`src/rtl/pwl_act_pkg.sv`:
```
// Shared constants, function selector enum, default breakpoint tables and the
// saturation helper for the piecewise-linear activation pipeline.
package pwl_act_pkg;

    localparam int DEF_DATA_W   = 8;
    localparam int DEF_ADDR_W   = 4;
    localparam int DEF_NUM_FUNC = 3;
    localparam int DEF_NUM_SEG  = 2 ** DEF_ADDR_W;
    localparam int DEF_FSEL_W   = $clog2(DEF_NUM_FUNC);

    typedef enum logic [DEF_FSEL_W-1:0] {
        FUNC_TANH,
        FUNC_SIGMOID,
        FUNC_IDENT
    } func_e;

    typedef logic signed [DEF_DATA_W-1:0] bp_t;
    typedef bp_t bp_tab_t [DEF_NUM_FUNC][DEF_NUM_SEG+1];

    // Breakpoint k sits at z = k*16 - 128; tanh/sigmoid use x = z/32, scaled by 127.
    localparam bp_tab_t BP_DEFAULT = '{
        '{-8'sd127, -8'sd127, -8'sd126, -8'sd125, -8'sd122, -8'sd115, -8'sd97, -8'sd59,
          8'sd0, 8'sd59, 8'sd97, 8'sd115, 8'sd122, 8'sd125, 8'sd126, 8'sd127, 8'sd127},
        '{8'sd2, 8'sd4, 8'sd6, 8'sd10, 8'sd15, 8'sd23, 8'sd34, 8'sd48,
          8'sd64, 8'sd79, 8'sd93, 8'sd104, 8'sd112, 8'sd117, 8'sd121, 8'sd123, 8'sd125},
        '{8'sh80, -8'sd112, -8'sd96, -8'sd80, -8'sd64, -8'sd48, -8'sd32, -8'sd16,
          8'sd0, 8'sd16, 8'sd32, 8'sd48, 8'sd64, 8'sd80, 8'sd96, 8'sd112, 8'sd127}
    };

    function automatic bp_t sat(input logic signed [31:0] v);
        logic signed [31:0] hi;
        logic signed [31:0] lo;
        hi = (32'sd1 <<< (DEF_DATA_W - 1)) - 32'sd1;
        lo = -(32'sd1 <<< (DEF_DATA_W - 1));
        if (v > hi) begin
            return hi[DEF_DATA_W-1:0];
        end else if (v < lo) begin
            return lo[DEF_DATA_W-1:0];
        end
        return v[DEF_DATA_W-1:0];
    endfunction

endpackage

```
`src/rtl/pwl_activation_pipe_lut.sv`:
```
// Dual-read breakpoint store returning P[f][idx] and P[f][idx+1].
// With PWL_LUT_WRITE_EN defined the tables are writable registers reloaded on rst.
module pwl_act_lut
    import pwl_act_pkg::*;
(
`ifdef PWL_LUT_WRITE_EN
    input  logic                  clk,
    input  logic                  rst,
    input  logic                  lut_we,
    input  logic [DEF_FSEL_W-1:0] lut_func,
    input  logic [DEF_ADDR_W:0]   lut_idx,
    input  bp_t                   lut_wdata,
`endif
    input  logic [DEF_FSEL_W-1:0] rd_func,
    input  logic [DEF_ADDR_W-1:0] rd_idx,
    output bp_t                   rd_base,
    output bp_t                   rd_next
);

    logic [DEF_ADDR_W:0] idx_lo;
    logic [DEF_ADDR_W:0] idx_hi;

    assign idx_lo = {1'b0, rd_idx};
    assign idx_hi = idx_lo + (DEF_ADDR_W + 1)'(1);

`ifdef PWL_LUT_WRITE_EN
    bp_tab_t tab_q;
    bp_tab_t tab_d;

    always_comb begin
        tab_d = tab_q;
        if (lut_we && (32'(lut_idx) <= DEF_NUM_SEG) && (32'(lut_func) < DEF_NUM_FUNC)) begin
            tab_d[lut_func][lut_idx] = lut_wdata;
        end
    end

    always_ff @(posedge clk) begin
        if (rst) begin
            tab_q <= BP_DEFAULT;
        end else begin
            tab_q <= tab_d;
        end
    end

    // Reads are from the registered table, so a same-cycle write is not yet visible.
    assign rd_base = tab_q[rd_func][idx_lo];
    assign rd_next = tab_q[rd_func][idx_hi];
`else
    assign rd_base = BP_DEFAULT[rd_func][idx_lo];
    assign rd_next = BP_DEFAULT[rd_func][idx_hi];
`endif

endmodule

```
`src/rtl/pwl_activation_pipe.sv`:
```
// Three-stage piecewise-linear activation (LUT fetch, slope multiply, add+saturate)
// with a global stall. Optional runtime table writes via PWL_LUT_WRITE_EN.
module pwl_activation_pipe
    import pwl_act_pkg::*;
#(
    parameter int DATA_W   = DEF_DATA_W,
    parameter int ADDR_W   = DEF_ADDR_W,
    parameter int NUM_FUNC = DEF_NUM_FUNC,
    localparam int FRAC_W  = DATA_W - ADDR_W,
    localparam int FSEL_W  = $clog2(NUM_FUNC)
) (
    input  logic                     clk,
    input  logic                     rst,
    input  logic                     in_valid,
    output logic                     in_ready,
    input  logic signed [DATA_W-1:0] z_value,
    input  logic [FSEL_W-1:0]        func_sel,
    output logic                     out_valid,
    input  logic                     out_ready,
    output logic signed [DATA_W-1:0] a_value
`ifdef PWL_LUT_WRITE_EN
    ,
    input  logic                     lut_we,
    input  logic [FSEL_W-1:0]        lut_func,
    input  logic [ADDR_W:0]          lut_idx,
    input  logic signed [DATA_W-1:0] lut_wdata
`endif
);

    localparam int PROD_W = DATA_W + FRAC_W + 2;

    logic                     adv;
    logic [ADDR_W-1:0]        idx_s0;
    logic [FRAC_W-1:0]        rem_s0;
    logic [FSEL_W-1:0]        func_s0;
    logic signed [DATA_W-1:0] lut_base;
    logic signed [DATA_W-1:0] lut_next;

    logic vld_p1_q, vld_p1_d, vld_p2_q, vld_p2_d, vld_p3_q, vld_p3_d;
    logic signed [DATA_W-1:0] base_p1_q, base_p1_d, next_p1_q, next_p1_d;
    logic [FRAC_W-1:0]        rem_p1_q, rem_p1_d;
    logic signed [DATA_W-1:0] base_p2_q, base_p2_d;
    logic signed [PROD_W-1:0] prod_p2_q, prod_p2_d;
    logic signed [DATA_W-1:0] a_q, a_d;
    logic signed [DATA_W:0]   diff_s2;
    logic signed [31:0]       sum_s3;

    assign adv       = !vld_p3_q || out_ready;
    assign in_ready  = adv;
    assign out_valid = vld_p3_q;
    assign a_value   = a_q;

    // Offset-binary segment index: the most negative z maps to segment 0.
    assign idx_s0  = {~z_value[DATA_W-1], z_value[DATA_W-2:FRAC_W]};
    assign rem_s0  = z_value[FRAC_W-1:0];
    assign func_s0 = (32'(func_sel) < NUM_FUNC) ? func_sel : FSEL_W'(FUNC_TANH);

    pwl_act_lut u_lut (
`ifdef PWL_LUT_WRITE_EN
        .clk      (clk),
        .rst      (rst),
        .lut_we   (lut_we),
        .lut_func (lut_func),
        .lut_idx  (lut_idx),
        .lut_wdata(lut_wdata),
`endif
        .rd_func  (func_s0),
        .rd_idx   (idx_s0),
        .rd_base  (lut_base),
        .rd_next  (lut_next)
    );

    always_comb begin
        diff_s2   = $signed({next_p1_q[DATA_W-1], next_p1_q}) - $signed({base_p1_q[DATA_W-1], base_p1_q});
        sum_s3    = 32'(base_p2_q) + 32'(prod_p2_q >>> FRAC_W);
        vld_p1_d  = vld_p1_q;
        base_p1_d = base_p1_q;
        next_p1_d = next_p1_q;
        rem_p1_d  = rem_p1_q;
        vld_p2_d  = vld_p2_q;
        base_p2_d = base_p2_q;
        prod_p2_d = prod_p2_q;
        vld_p3_d  = vld_p3_q;
        a_d       = a_q;
        if (adv) begin
            // stage 1: capture the two bracketing breakpoints
            vld_p1_d  = in_valid;
            base_p1_d = lut_base;
            next_p1_d = lut_next;
            rem_p1_d  = rem_s0;
            // stage 2: segment slope times in-segment offset
            vld_p2_d  = vld_p1_q;
            base_p2_d = base_p1_q;
            prod_p2_d = diff_s2 * $signed({1'b0, rem_p1_q});
            // stage 3: floor-scaled add and saturate
            vld_p3_d  = vld_p2_q;
            if (vld_p2_q) begin
                a_d = sat(sum_s3);
            end
        end
    end

    always_ff @(posedge clk) begin
        if (rst) begin
            vld_p1_q <= 1'b0;
            vld_p2_q <= 1'b0;
            vld_p3_q <= 1'b0;
            a_q      <= '0;
        end else begin
            vld_p1_q <= vld_p1_d;
            vld_p2_q <= vld_p2_d;
            vld_p3_q <= vld_p3_d;
            a_q      <= a_d;
        end
    end

    always_ff @(posedge clk) begin
        base_p1_q <= base_p1_d;
        next_p1_q <= next_p1_d;
        rem_p1_q  <= rem_p1_d;
        base_p2_q <= base_p2_d;
        prod_p2_q <= prod_p2_d;
    end

endmodule

```
`config.mk`:
```
export PLATFORM = asap7
export DESIGN_NAME = pwl_activation_pipe
export DESIGN_NICKNAME = d
export VERILOG_FILES = /design/src/rtl/pwl_act_pkg.sv /design/src/rtl/pwl_activation_pipe_lut.sv /design/src/rtl/pwl_activation_pipe.sv
export SDC_FILE = /design/constraint.sdc
export NUM_CORES = 1
export LEC_CHECK = 0
export BUFFER_PORTS_ARGS = -buffer_cell BUFx3_ASAP7_75t_R
export CORE_AREA = 1.5 1.5 13.3 13.5
export CORNER = BC
export CTS_BUF_LIST = BUFx2_ASAP7_75t_R BUFx4_ASAP7_75t_R BUFx8_ASAP7_75t_R
export DETAILED_ROUTE_END_ITERATION = 6
export DIE_AREA = 0 0 14.8 15
export GPL_ROUTABILITY_DRIVEN = 0
export PLACE_DENSITY = 0.68
export SYNTH_ARGS = -nofsm -noshare
export SYNTH_HDL_FRONTEND = slang
export SYNTH_SLANG_ARGS = --single-unit
```
`constraint.sdc`:
```
# times in ps, capacitances in fF
create_clock -name clk -period 650 [get_ports clk]
set_input_delay 32.5 -clock clk [delete_from_list [all_inputs] [get_ports clk]]
set_output_delay 32.5 -clock clk [all_outputs]
set_load 5 [all_outputs]
```
; Yosys cells after proc, flatten, opt, wreduce, memory -nomap -nowiden
; Cells that the tools add are included.
[classes]
n_addsub = 3
mul = 1
n_lt_le_gt_ge = 6
n_mux = 17
bitwise = 4
n_reduce_logical = 3
[op_table]
columns = operator, count
row1 = 136-bit binary-select mux with 2-bit select, 1
row2 = 136-bit 2-to-1 mux, 2
row3 = 8-bit binary-select mux with 5-bit select, 2
row4 = 8-bit 2-to-1 mux, 7
row5 = 9-bit by 5-bit multiplier with 14-bit output, 1
row6 = 6-bit greater-or-equal comparator (second input constant), 2
row7 = 8-bit by 10-bit adder with 11-bit output, 1
row8 = 11-bit by 8-bit greater-than comparator with 1-bit output (second input constant), 1
row9 = 11-bit by 8-bit < comparator with 1-bit output (second input constant), 1
row10 = 8-bit by 8-bit subtractor with 9-bit output, 1
row11 = 4-bit NOT with 6-bit output, 1
row12 = 5-bit NOT with 6-bit output, 1
row13 = 4-bit by 1-bit adder with 5-bit output (second input constant), 1
row14 = 1-bit 2-to-1 mux, 4
row15 = 3-bit greater-or-equal comparator (second input constant), 1
row16 = 2-bit NOT with 3-bit output, 1
row17 = 2-bit < comparator (second input constant), 1
row18 = 2-bit 2-to-1 mux, 1
row19 = 2-bit AND reduction, 1
row20 = 1-bit logical NOT, 1
row21 = 1-bit logical OR, 1
row22 = 1-bit NOT, 1
[totals]
reg_bits = 53
inputBits = 14
out_inout_bits = 10

; Depth between registers and ports, before layout
; Gate-level depths: netlist (run 1).
[depth]
depth_word = 9
ltp_mapped = 21

; Hierarchy
; A second synthesis (run 1) with hierarchy kept.
[hier_totals]
hier_cells = 580
area_unflattened_um2 = 68.497
[by_module_without_submodules]
columns = module, instances, cells_each, area_per_inst_um2, seq_area_each_um2
row1 = pwl_activation_pipe, 1, 458, 55.535, 13.997
row2 = pwl_act_lut, 1, 122, 12.962, 0.000

; Worst setup path before layout (run 1)
; Ideal clock, no wire load.
[synth_timing]
path_kind = register -> register
start = register base_p1_q[0]
end = register prod_p2_q[11]
setup_time_ps = 15.2
t_arrival_ps = 498.2
setup_slack_ps = 136.7
path_stages_with_launch = 19
n_path_buf = 0
path_cell_list = DFFHQNx1 INVx1 AND2x2 FAx1 AO21x1 AO221x1 NAND2x1 XOR2x2 OR2x2 XNOR2x2 FAx1 FAx1 MAJx2 MAJx2 MAJx2 AO21x1 XNOR2x2 XNOR2x2 AO21x1
[synth_between]
elab_chain_cells = 2
[synth_lines]
columns = element, line
row1 = "start, declared", pwl_activation_pipe.sv:40  ; logic signed [DATA_W-1:0] base_p1_q, base_p1_d, next_p1_q, next_p1_d;
row2 = "start signal, assigned", pwl_activation_pipe.sv:118  ; base_p1_q <= base_p1_d;
row3 = 8-bit by 8-bit subtractor with 9-bit output, pwl_activation_pipe.sv:74  ; diff_s2 = $signed({next_p1_q[DATA_W-1], next_p1_q}) - $signed({base_p1_q[DATA_W-1], base_p1_q});
row4 = 9-bit by 5-bit multiplier with 14-bit output, pwl_activation_pipe.sv:94  ; prod_p2_d = diff_s2 * $signed({1'b0, rem_p1_q});
row5 = "end signal, assigned", pwl_activation_pipe.sv:122  ; prod_p2_q <= prod_p2_d;
row6 = "end, declared", pwl_activation_pipe.sv:43  ; logic signed [PROD_W-1:0] prod_p2_q, prod_p2_d;
; No other way between the ends.
; A chain may end at the register's enable or synchronous reset.

; Worst setup path in the final report (run 1)
[layout_timing]
start = register next_p1_q[4]
end = register prod_p2_q[11]
[layout_between]
elab_chain_cells = 2
[layout_lines]
columns = element, line
row1 = "start, declared", pwl_activation_pipe.sv:40
row2 = "start signal, assigned", pwl_activation_pipe.sv:119  ; next_p1_q <= next_p1_d;
row3 = 8-bit by 8-bit subtractor with 9-bit output, pwl_activation_pipe.sv:74
row4 = 9-bit by 5-bit multiplier with 14-bit output, pwl_activation_pipe.sv:94
; No other way between the ends.

==> run_results.csv, run 1 <==
group,metric,value,unit
status,status,"complete, no violations",
detailed_routing,drtIter0Drc,168,
floorplan,die_h,15,um
synthesis,syn_nets,597,
cts,numCtsBuffers,5,
sta,maxSlewViolCount,0,
detailed_routing,routed_wl,1240,um
finish,drive_gt1_share,37.3,%
sta,fin_crit_sh,91.1,%
critical_path,start_kind,"flop",
detailed_routing,firstDrtPassIters,4,
critical_path,cp-end-kind,"flop",
finish,fin_nets,595,
synthesis,ys_warn_count,1,
critical_path,cp.arrival,629,ps
power,ir_worst_vdd,0.00303,V
sta,skew,3.83,ps
synthesis,ys_seq_area_share,20.8,%
detailed_routing,drc,0,
floorplan,die_w,14.8,um
placed_design,dp.final_hpwl,940,um
critical_path,cp-startpoint,"next_p1_q[4]",
synthesis,synth_area_leaders,"DFFHQNx1, XNOR2x2, AO21x1, FAx1, AND2x2",
flow_run,maxCapViolations,0,
floorplan,initial_core_util,48.2,%
sta,period_minus_slack,592,ps
cts,numClockSinks,48,
sta,setup_tns,0,ps
power,powerDensity,12400,nW/um2
hold_path,min_from,"rst",
critical_path,cp_max_fo,9,
global_route,grt_pass1_wl,2070,um
synthesis,post_synth_num_cell_types,44,
synthesis,yosysMostFrequentCell,"INVx1",
global_route,grt_usage,6.93,%
sta,setup_violations,0,
placed_design,place_ws,55.8,ps
sta,timing_hold_violations_final,0,
critical_path,path_delay_family,"adder cells",
synthesis,postSynthAreaPerCell,0.120,um2
floorplan,core.rowCount,44,
finish,nFillCells,726,
critical_path,cpMaxStageDelayCell,"FAx1",
synthesis,async_flop_share,0,%
critical_path,critPathRequiredTime,687,ps
critical_path,critical_path.cell_chain,"INVx1 > AO22x1 > AO221x1 > NAND2x1 > MAJx2 > MAJx2 > FAx1 > AND2x2 > FAx1 > FAx1 > MAJx2 > MAJx2 > MAJx2 > AO21x1 > XNOR2x2 > XNOR2x2 > AO21x1",
finish,area_growth,3.78,%
critical_path,worst_path_largest_cell_delay,99,ps
sta,grt_setup_unrepaired,"no",
critical_path,path_buf_inv,1,
synthesis,netlist_instances,564,
detailed_routing,antenna_left,0,
cts,postCtsSetupBuffers,0,
finish,antenna_cells,0,
sta,relSlewSlack,31.2,%
global_route,grt_pass1_vias,4537,
synthesis,synth_common_cells,"INVx1, AO21x1, DFFHQNx1",
synthesis,synth_seq_cells,48,
critical_path,cpMostUsedCell,"MAJx2",
cts,clkLatencyLatePin,46,ps
critical_path,criticalPathCategory,"reg -> reg",
detailed_routing,avgRoutedWirePerCell,1.91,um
cts,cts_tree,"done",
cts,root_buffer,"BUFx4",
placed_design,post-place-cells,638,
synthesis,synth.top_cell.area_share,20.8,%
power,power,0.865,mW
power,p_leak,45.0,nW
floorplan,core_area,140,um2
synthesis,ys.flop_type,"DFFHQNx1",
critical_path,r2r_start,"next_p1_q[4]",
cts,ctsLongestPathBuffers,2,
floorplan,io_pins,24,
finish,final_cells,651,
finish,finalCoreUtilization,50.0,%
hold_path,worstHoldPathType,"in -> reg",
sta,fmax,1.69,GHz
sta,worst_slew_pin_slew,220,ps
detailed_routing,viasPerCell,7.35,
cts,cts-htree-levels,2,
sta,layout_setup_ws,57.7,ps
synthesis,synth_top_area_cell,"DFFHQNx1",
global_route,grt_max_degree,49,
placed_design,portBuffers,23,
floorplan,dieArea,222,um2
global_route,overflow,0,
detailed_routing,vias,4784,
cts,path_clk_slew,24,ps
synthesis,synth_area,67.4,um2
==> layout by cell type, fill, tap and decap left out, types with 4 or more instances in the layout <==
cell,count
OR5x1,4
AO32x1,8
MAJx2,20
NAND2x1,28
AND3x1,14
AO21x1,56
OA21x2,30
FAx1,19
OR2x2,12
AOI211x1,7
AO221x1,7
BUFx2,5
INVx1,67
AND4x1,6
XOR2x2,9
XNOR2x2,34
AO22x1,10
BUFx4,5
BUFx3,24
AOI22x1,5
AND2x2,36
OAI21x1,17
OA211x2,18
DFFHQNx1,48
NOR2x1,27
AOI21x1,6
OR3x1,16
==> final timing paths <==
kind	to	cells after the start	slack (ps)
max	prod_p2_q[11]	17	58
min	out_valid	3	9
max reg2reg	prod_p2_q[11]	17	58
min reg2reg	base_p1_q[1]	1	39
==> cell families (layout without fill, tap and decap cells) <==
| family | Yosys count | after routing | synth area share (%) |
|---|---|---|---|
| compound gates | 176 | 176 | 29.5 |
| xor+xnor | 44 | 44 | 10.5 |
| fa+ha+maj | 39 | 39 | 9.64 |
| buf+inv | 106 | 105 | 9.32 |
| flops | 48 | 48 | 20.8 |
| simple gates | 151 | 151 | 20.3 |
==> sequential cells by signal, indices dropped and copies added, names as in the netlist <==
signal     count
a_value        8
base_p1_q      8
base_p2_q      8
next_p1_q      8
out_valid      1
prod_p2_q      9
rem_p1_q       4
vld_p1_q       1
vld_p2_q       1
==> cell type report <==
cell class | instances | area (um2) | share of cell area (%)
multi-input combinational | 410 | 47.2 | 67.4
sequential | 48 | 14.0 | 20.0
inverter | 68 | 3.02 | 4.31
tap | 88 | 2.57 | 3.67
timing repair buffer | 29 | 2.46 | 3.52
clock buffer | 5 | 0.510 | 0.729
clock inverter | 3 | 0.277 | 0.396
==> power breakdown <==
part / switching (mW) / total [mW] / internal, mW
Sequential: 0.0306 / 0.185 / 0.154
Combinational: 0.287 / 0.617 / 0.330
Clock: 0.0409 / 0.0628 / 0.0219
==> worst min-delay path, cell delays in order <==
cell and delay, ps:
BUFx2 10, BUFx3 17, AOI21x1 7
==> through the flow <==
step           hold WS (ps)  cell area, um2
6_report               8.67            70.0
5_1_grt                8.57            70.0
4_1_cts                8.25            70.0
3_5_place_dp           38.5            68.8
3_3_place_gp           38.4            68.8
2_1_floorplan          36.1            67.4
==> per-layer routing <==
layer | GRT usage, % | wire length [um]
M7 | 0 | 0
M6 | 0 | 0
M5 | 1.10 | 15
M4 | 1.43 | 87
M3 | 14.9 | 653
M2 | 15.9 | 485
==> repair_timing <==
item / CTS / global route
setup endpoints to repair: 0 / 0
gates resized for setup: 0 / 0
hold endpoints to repair: 9 / 0
hold buffers: 5 / 0
No activity file was read; power rests on OpenSTA's default activity.
==> run 2: changes to the inputs <==
--- a/config.mk
+++ b/config.mk
@@ -12,7 +12,7 @@
 export DETAILED_ROUTE_END_ITERATION = 6
 export DIE_AREA = 0 0 14.8 15
 export GPL_ROUTABILITY_DRIVEN = 0
-export PLACE_DENSITY = 0.68
+export PLACE_DENSITY = 0.66
 export SYNTH_ARGS = -nofsm -noshare
 export SYNTH_HDL_FRONTEND = slang
 export SYNTH_SLANG_ARGS = --single-unit
==> run_results.csv, run 2 (synthesis results as in run 1) <==
group,metric,value,unit
cts,cts-htree-levels,2,
floorplan,core_area,140,um2
sta,fin_crit_sh,91.9,%
cts,ctsLongestPathBuffers,2,
critical_path,reg2reg_to,"prod_p2_q[11]",
floorplan,core.rowCount,44,
finish,seqCellArea,14.0,um2
floorplan,dieArea,222,um2
critical_path,r2r_start,"next_p1_q[2]",
detailed_routing,avgRoutedWirePerCell,1.93,um
cts,clkLatencyLatePin,45,ps
detailed_routing,drc,0,
finish,most-common-layout-cells,"INVx1, AO21x1, DFFHQNx1",
detailed_routing,highest_layer,"M5",
floorplan,io_pins,24,
sta,grt_setup_unrepaired,"no",
sta,skew,3.33,ps
critical_path,cpMostUsedCell,"MAJx2",
hold_path,min_to,"out_valid",
finish,fin_nets,596,
critical_path,critical_path.cell_chain,"INVx1 > AO22x1 > AO221x1 > NAND2x1 > MAJx2 > MAJx2 > FAx1 > AND2x2 > FAx1 > FAx1 > MAJx2 > MAJx2 > MAJx2 > AO21x1 > XNOR2x2 > XNOR2x2 > AO21x1",
cts,numCtsBuffers,5,
finish,area_growth,4.19,%
sta,period_minus_slack,597,ps
sta,worst_slew_pin_slew,217,ps
status,status,"complete, no violations",
critical_path,worst_path_largest_cell_delay,103,ps
cts,root_buffer,"BUFx4",
floorplan,die_h,15,um
cts,path_clk_slew,23,ps
hold_path,worstHoldPathType,"in -> reg",
critical_path,cpMaxStageDelayCell,"FAx1",
critical_path,path_delay_family,"adder cells",
critical_path,reg2reg_depth,17,
critical_path,cp_max_fo,9,
floorplan,initial_core_util,48.2,%
detailed_routing,drtIter0Drc,219,
global_route,grt_max_degree,49,
floorplan,die_w,14.8,um
finish,drive_gt1_share,37.4,%
detailed_routing,vias,4790,
hold_path,holdPathStages,3,
global_route,grt_pass1_vias,4341,
critical_path,cp.arrival,634,ps
power,powerDensity,12400,nW/um2
critical_path,r2r_slack,53,ps
cts,numClockSinks,48,
power,p_leak,45.1,nW
finish,largest_reg_flops,9,
critical_path,criticalPathCategory,"reg -> reg",
power,power,0.869,mW
critical_path,path_buf_inv,1,
sta,relSlewSlack,32.1,%
sta,fmax,1.67,GHz
global_route,grt_pass1_wl,2080,um
critical_path,start_kind,"flop",
placed_design,dp.final_hpwl,954,um
placed_design,portBuffers,23,
detailed_routing,firstDrtPassIters,4,
hold_path,min_from,"rst",
finish,nFillCells,723,
power,ir_worst_vdd,0.00251,V
cts,cts_tree,"done",
sta,setup_tns,0,ps
detailed_routing,routed_wl,1260,um
sta,setup_violations,0,
detailed_routing,dr_wl_m3,653,um
finish,multi_input_area,47.2,um2
finish,final_common_cell,"INVx1",
flow_run,maxCapViolations,0,
detailed_routing,viasPerCell,7.35,
critical_path,critPathRequiredTime,687,ps
global_route,overflow,0,
critical_path,cp-end-kind,"flop",
finish,antenna_cells,0,
detailed_routing,antenna_left,0,
finish,regMostFlops,"prod_p2_q",
detailed_routing,wl_m4,91,um
global_route,grt_usage,7.01,%
detailed_routing,wl_m2,494,um
sta,timing_hold_violations_final,0,
sta,maxSlewViolCount,0,
run 2: cell count changes in the layout (fill, tap and decap cells not counted), sizes merged:
cell	delta
BUF	+1
INV	-1
CKINVDC	+1
run 2: layout make-up:
cell class	instances	area share, %
clock inverter	3	0.664
sequential	48	19.9
timing repair buffer	30	3.63
multi-input combinational	410	67.1
clock buffer	5	0.726
inverter	68	4.30
tap	88	3.65
run 2: how the worst max path moves through the flow:
| stage | from | end | slack [ps] | cells after the start |
|---|---|---|---|---|
| 2_1_floorplan | base_p1_q[0] | prod_p2_q[11] | 137 | 18 |
| 3_3_place_gp | next_p1_q[4] | prod_p2_q[11] | 64 | 17 |
| 3_5_place_dp | next_p1_q[4] | prod_p2_q[11] | 50 | 17 |
| 4_1_cts | next_p1_q[2] | prod_p2_q[11] | 54 | 17 |
| 5_1_grt | next_p1_q[2] | prod_p2_q[11] | 33 | 17 |
| 6_report | next_p1_q[2] | prod_p2_q[11] | 53 | 17 |
run 2: routing by layer:
layer	GRT usage, %	vias up
M1	-	1892
M2	16.6	2626
M3	14.6	253
M4	1.37	19
M5	1.17	0
M6	0	0
M7	0	-
run 2: power by group:
group | switching, mW | internal (mW) | total, mW
registers | 0.0304 | 0.154 | 0.185
logic | 0.291 | 0.332 | 0.622
clock network | 0.0402 | 0.0218 | 0.0620
run 2: per-stage QoR:
stage / cells / util [%] / setup slack [ps] / hold WS [ps] / cell area, um2
after floorplan: 564 / - / 137 / 36.1 / 67.4
after global placement: 639 / 49.3 / 64.3 / 38.4 / 68.9
after detailed placement: 639 / 49.3 / 50.3 / 38.6 / 68.9
after CTS: 652 / 50.2 / 54.0 / 7.98 / 70.3
after global routing: 652 / 50.2 / 33.1 / 6.89 / 70.3
final: 652 / 50.2 / 52.6 / 8.28 / 70.3
run 2: worst min-delay path, delay by kind of cell:
| kind | cells | cell delay, ps |
|---|---|---|
| AOI/OAI and AO/OA | 1 | 7 |
| buffers and inverters | 2 | 27 |
run 2: what timing repair did:
action	CTS	global route
setup buffers	0	0
hold endpoints to repair	9	0
hold buffers	5	0
gates resized for setup	0	0
==> run 3: changes to the inputs <==
--- a/config.mk
+++ b/config.mk
@@ -12,6 +12,7 @@
 export DETAILED_ROUTE_END_ITERATION = 6
 export DIE_AREA = 0 0 14.8 15
 export GPL_ROUTABILITY_DRIVEN = 0
+export MAX_ROUTING_LAYER = M5
 export PLACE_DENSITY = 0.66
 export SYNTH_ARGS = -nofsm -noshare
 export SYNTH_HDL_FRONTEND = slang
==> run_results.csv, run 3 (synthesis results as in run 1) <==
group,metric,value,unit
sta,grt_setup_unrepaired,"no",
detailed_routing,viasPerCell,7.22,
critical_path,cp-end-kind,"flop",
floorplan,die_h,15,um
critical_path,criticalPathCategory,"reg -> reg",
cts,root_buffer,"BUFx4",
floorplan,core.rowCount,44,
global_route,grt_usage,9.07,%
finish,final_common_cell,"INVx1",
finish,seqCellArea,14.0,um2
global_route,grt_pass1_wl,2060,um
floorplan,io_pins,24,
flow_run,maxCapViolations,0,
status,status,"complete, no violations",
sta,skew,3.06,ps
detailed_routing,routed_wl,1250,um
placed_design,dp.final_hpwl,960,um
detailed_routing,avgRoutedWirePerCell,1.92,um
cts,cts-htree-levels,2,
finish,area_growth,3.91,%
detailed_routing,firstDrtPassIters,4,
finish,nFillCells,751,
global_route,grt_max_degree,49,
floorplan,core_area,140,um2
power,powerDensity,12400,nW/um2
finish,design_area,70.1,um2
sta,timing_hold_violations_final,0,
sta,relSlewSlack,32.2,%
critical_path,start_kind,"flop",
global_route,grt_pass1_vias,4320,
floorplan,dieArea,222,um2
placed_design,dpl-instance-area,68.9,um2
sta,worst_slew_pin_slew,217,ps
sta,maxSlewViolCount,0,
hold_path,worstHoldPathType,"in -> reg",
detailed_routing,vias,4705,
detailed_routing,antenna_left,0,
sta,setup_tns,0,ps
cts,clkLatencyLatePin,45,ps
sta,period_minus_slack,597,ps
cts,cts_resized,0,
cts,numClockSinks,48,
sta,fin_crit_sh,91.8,%
sta,fmax,1.68,GHz
critical_path,cp_max_fo,9,
cts,path_clk_slew,22,ps
placed_design,portBuffers,23,
finish,fin_nets,596,
finish,regMostFlops,"prod_p2_q",
cts,cts_tree,"done",
detailed_routing,drc,0,
finish,drive_gt1_share,37.4,%
power,p_leak,45.1,nW
power,power,0.869,mW
critical_path,r2r_slack,53,ps
cts,ctsLongestPathBuffers,2,
critical_path,critPathRequiredTime,687,ps
global_route,overflow,0,
cts,postCtsSetupBuffers,0,
floorplan,die_w,14.8,um
finish,most-common-layout-cells,"INVx1, AO21x1, DFFHQNx1",
floorplan,initial_core_util,48.2,%
finish,antenna_cells,0,
finish,largest_reg_flops,9,
cts,numCtsBuffers,5,
sta,setup_violations,0,
detailed_routing,drtIter0Drc,214,
finish,multi_input_area,47.2,um2
finish,final_cells,652,
power,ir_worst_vdd,0.00286,V
critical_path,cp.arrival,634,ps
placed_design,post-place-cells,639,
run 3: cell types whose count changed in the layout (fill, tap and decap cells not counted), sizes merged:
cell,delta
INV,+1
CKINVDC,-1
run 3: final timing paths:
kind	startpoint	end	cells past startpoint
hold / removal	rst	out_valid	3
setup / recovery	next_p1_q[4]	prod_p2_q[11]	17
hold reg to reg	base_p1_q[1]	base_p1_q[1]	1
setup reg to reg	next_p1_q[4]	prod_p2_q[11]	17
run 3: metal layers:
layer | track usage [%] | routed length (um) | up-vias
M7 | - | 0 | -
M6 | - | 0 | 0
M5 | 1.24 | 16 | 0
M4 | 1.39 | 79 | 18
M3 | 14.7 | 656 | 221
M2 | 16.3 | 500 | 2575
M1 | - | - | 1891
run 3: power by group:
group / leakage (nW) / total [mW] / switching [mW] / internal, mW
Combinational: 37.0 / 0.621 / 0.290 / 0.331
Clock: 0.593 / 0.0626 / 0.0407 / 0.0219
Sequential: 7.45 / 0.185 / 0.0304 / 0.154
run 3: repair_timing:
| item | in CTS | in global routing |
|---|---|---|
| hold buffers | 5 | 0 |
| hold endpoints to repair | 9 | 0 |
| endpoints found under the setup margin | 0 | 0 |
run 3: cell type report:
| type | instances | share of cell area, % |
|---|---|---|
| inverter | 68 | 4.31 |
| multi-input combinational | 410 | 67.3 |
| timing repair buffer | 30 | 3.64 |
| sequential | 48 | 20.0 |
| clock inverter | 3 | 0.395 |
| tap | 88 | 3.66 |
| clock buffer | 5 | 0.728 |
run 3: worst max-delay path, cell delays in order, from the launching register on:
cell,delay (ps)
DFFHQNx1,52
INVx1,16
AO22x1,22
AO221x1,23
NAND2x1,17
MAJx2,21
MAJx2,18
FAx1,103
AND2x2,38
FAx1,45
FAx1,83
MAJx2,39
MAJx2,20
MAJx2,19
AO21x1,16
XNOR2x2,21
XNOR2x2,20
AO21x1,13
run 3: per-stage QoR:
stage	setup WS, ps	hold WS [ps]	util, %
2_1_floorplan	137	36.1	-
3_3_place_gp	64.2	38.4	49.3
3_5_place_dp	52.9	38.6	49.3
4_1_cts	55.3	7.78	50.1
5_1_grt	32.8	7.30	50.1
6_report	53.2	8.18	50.1
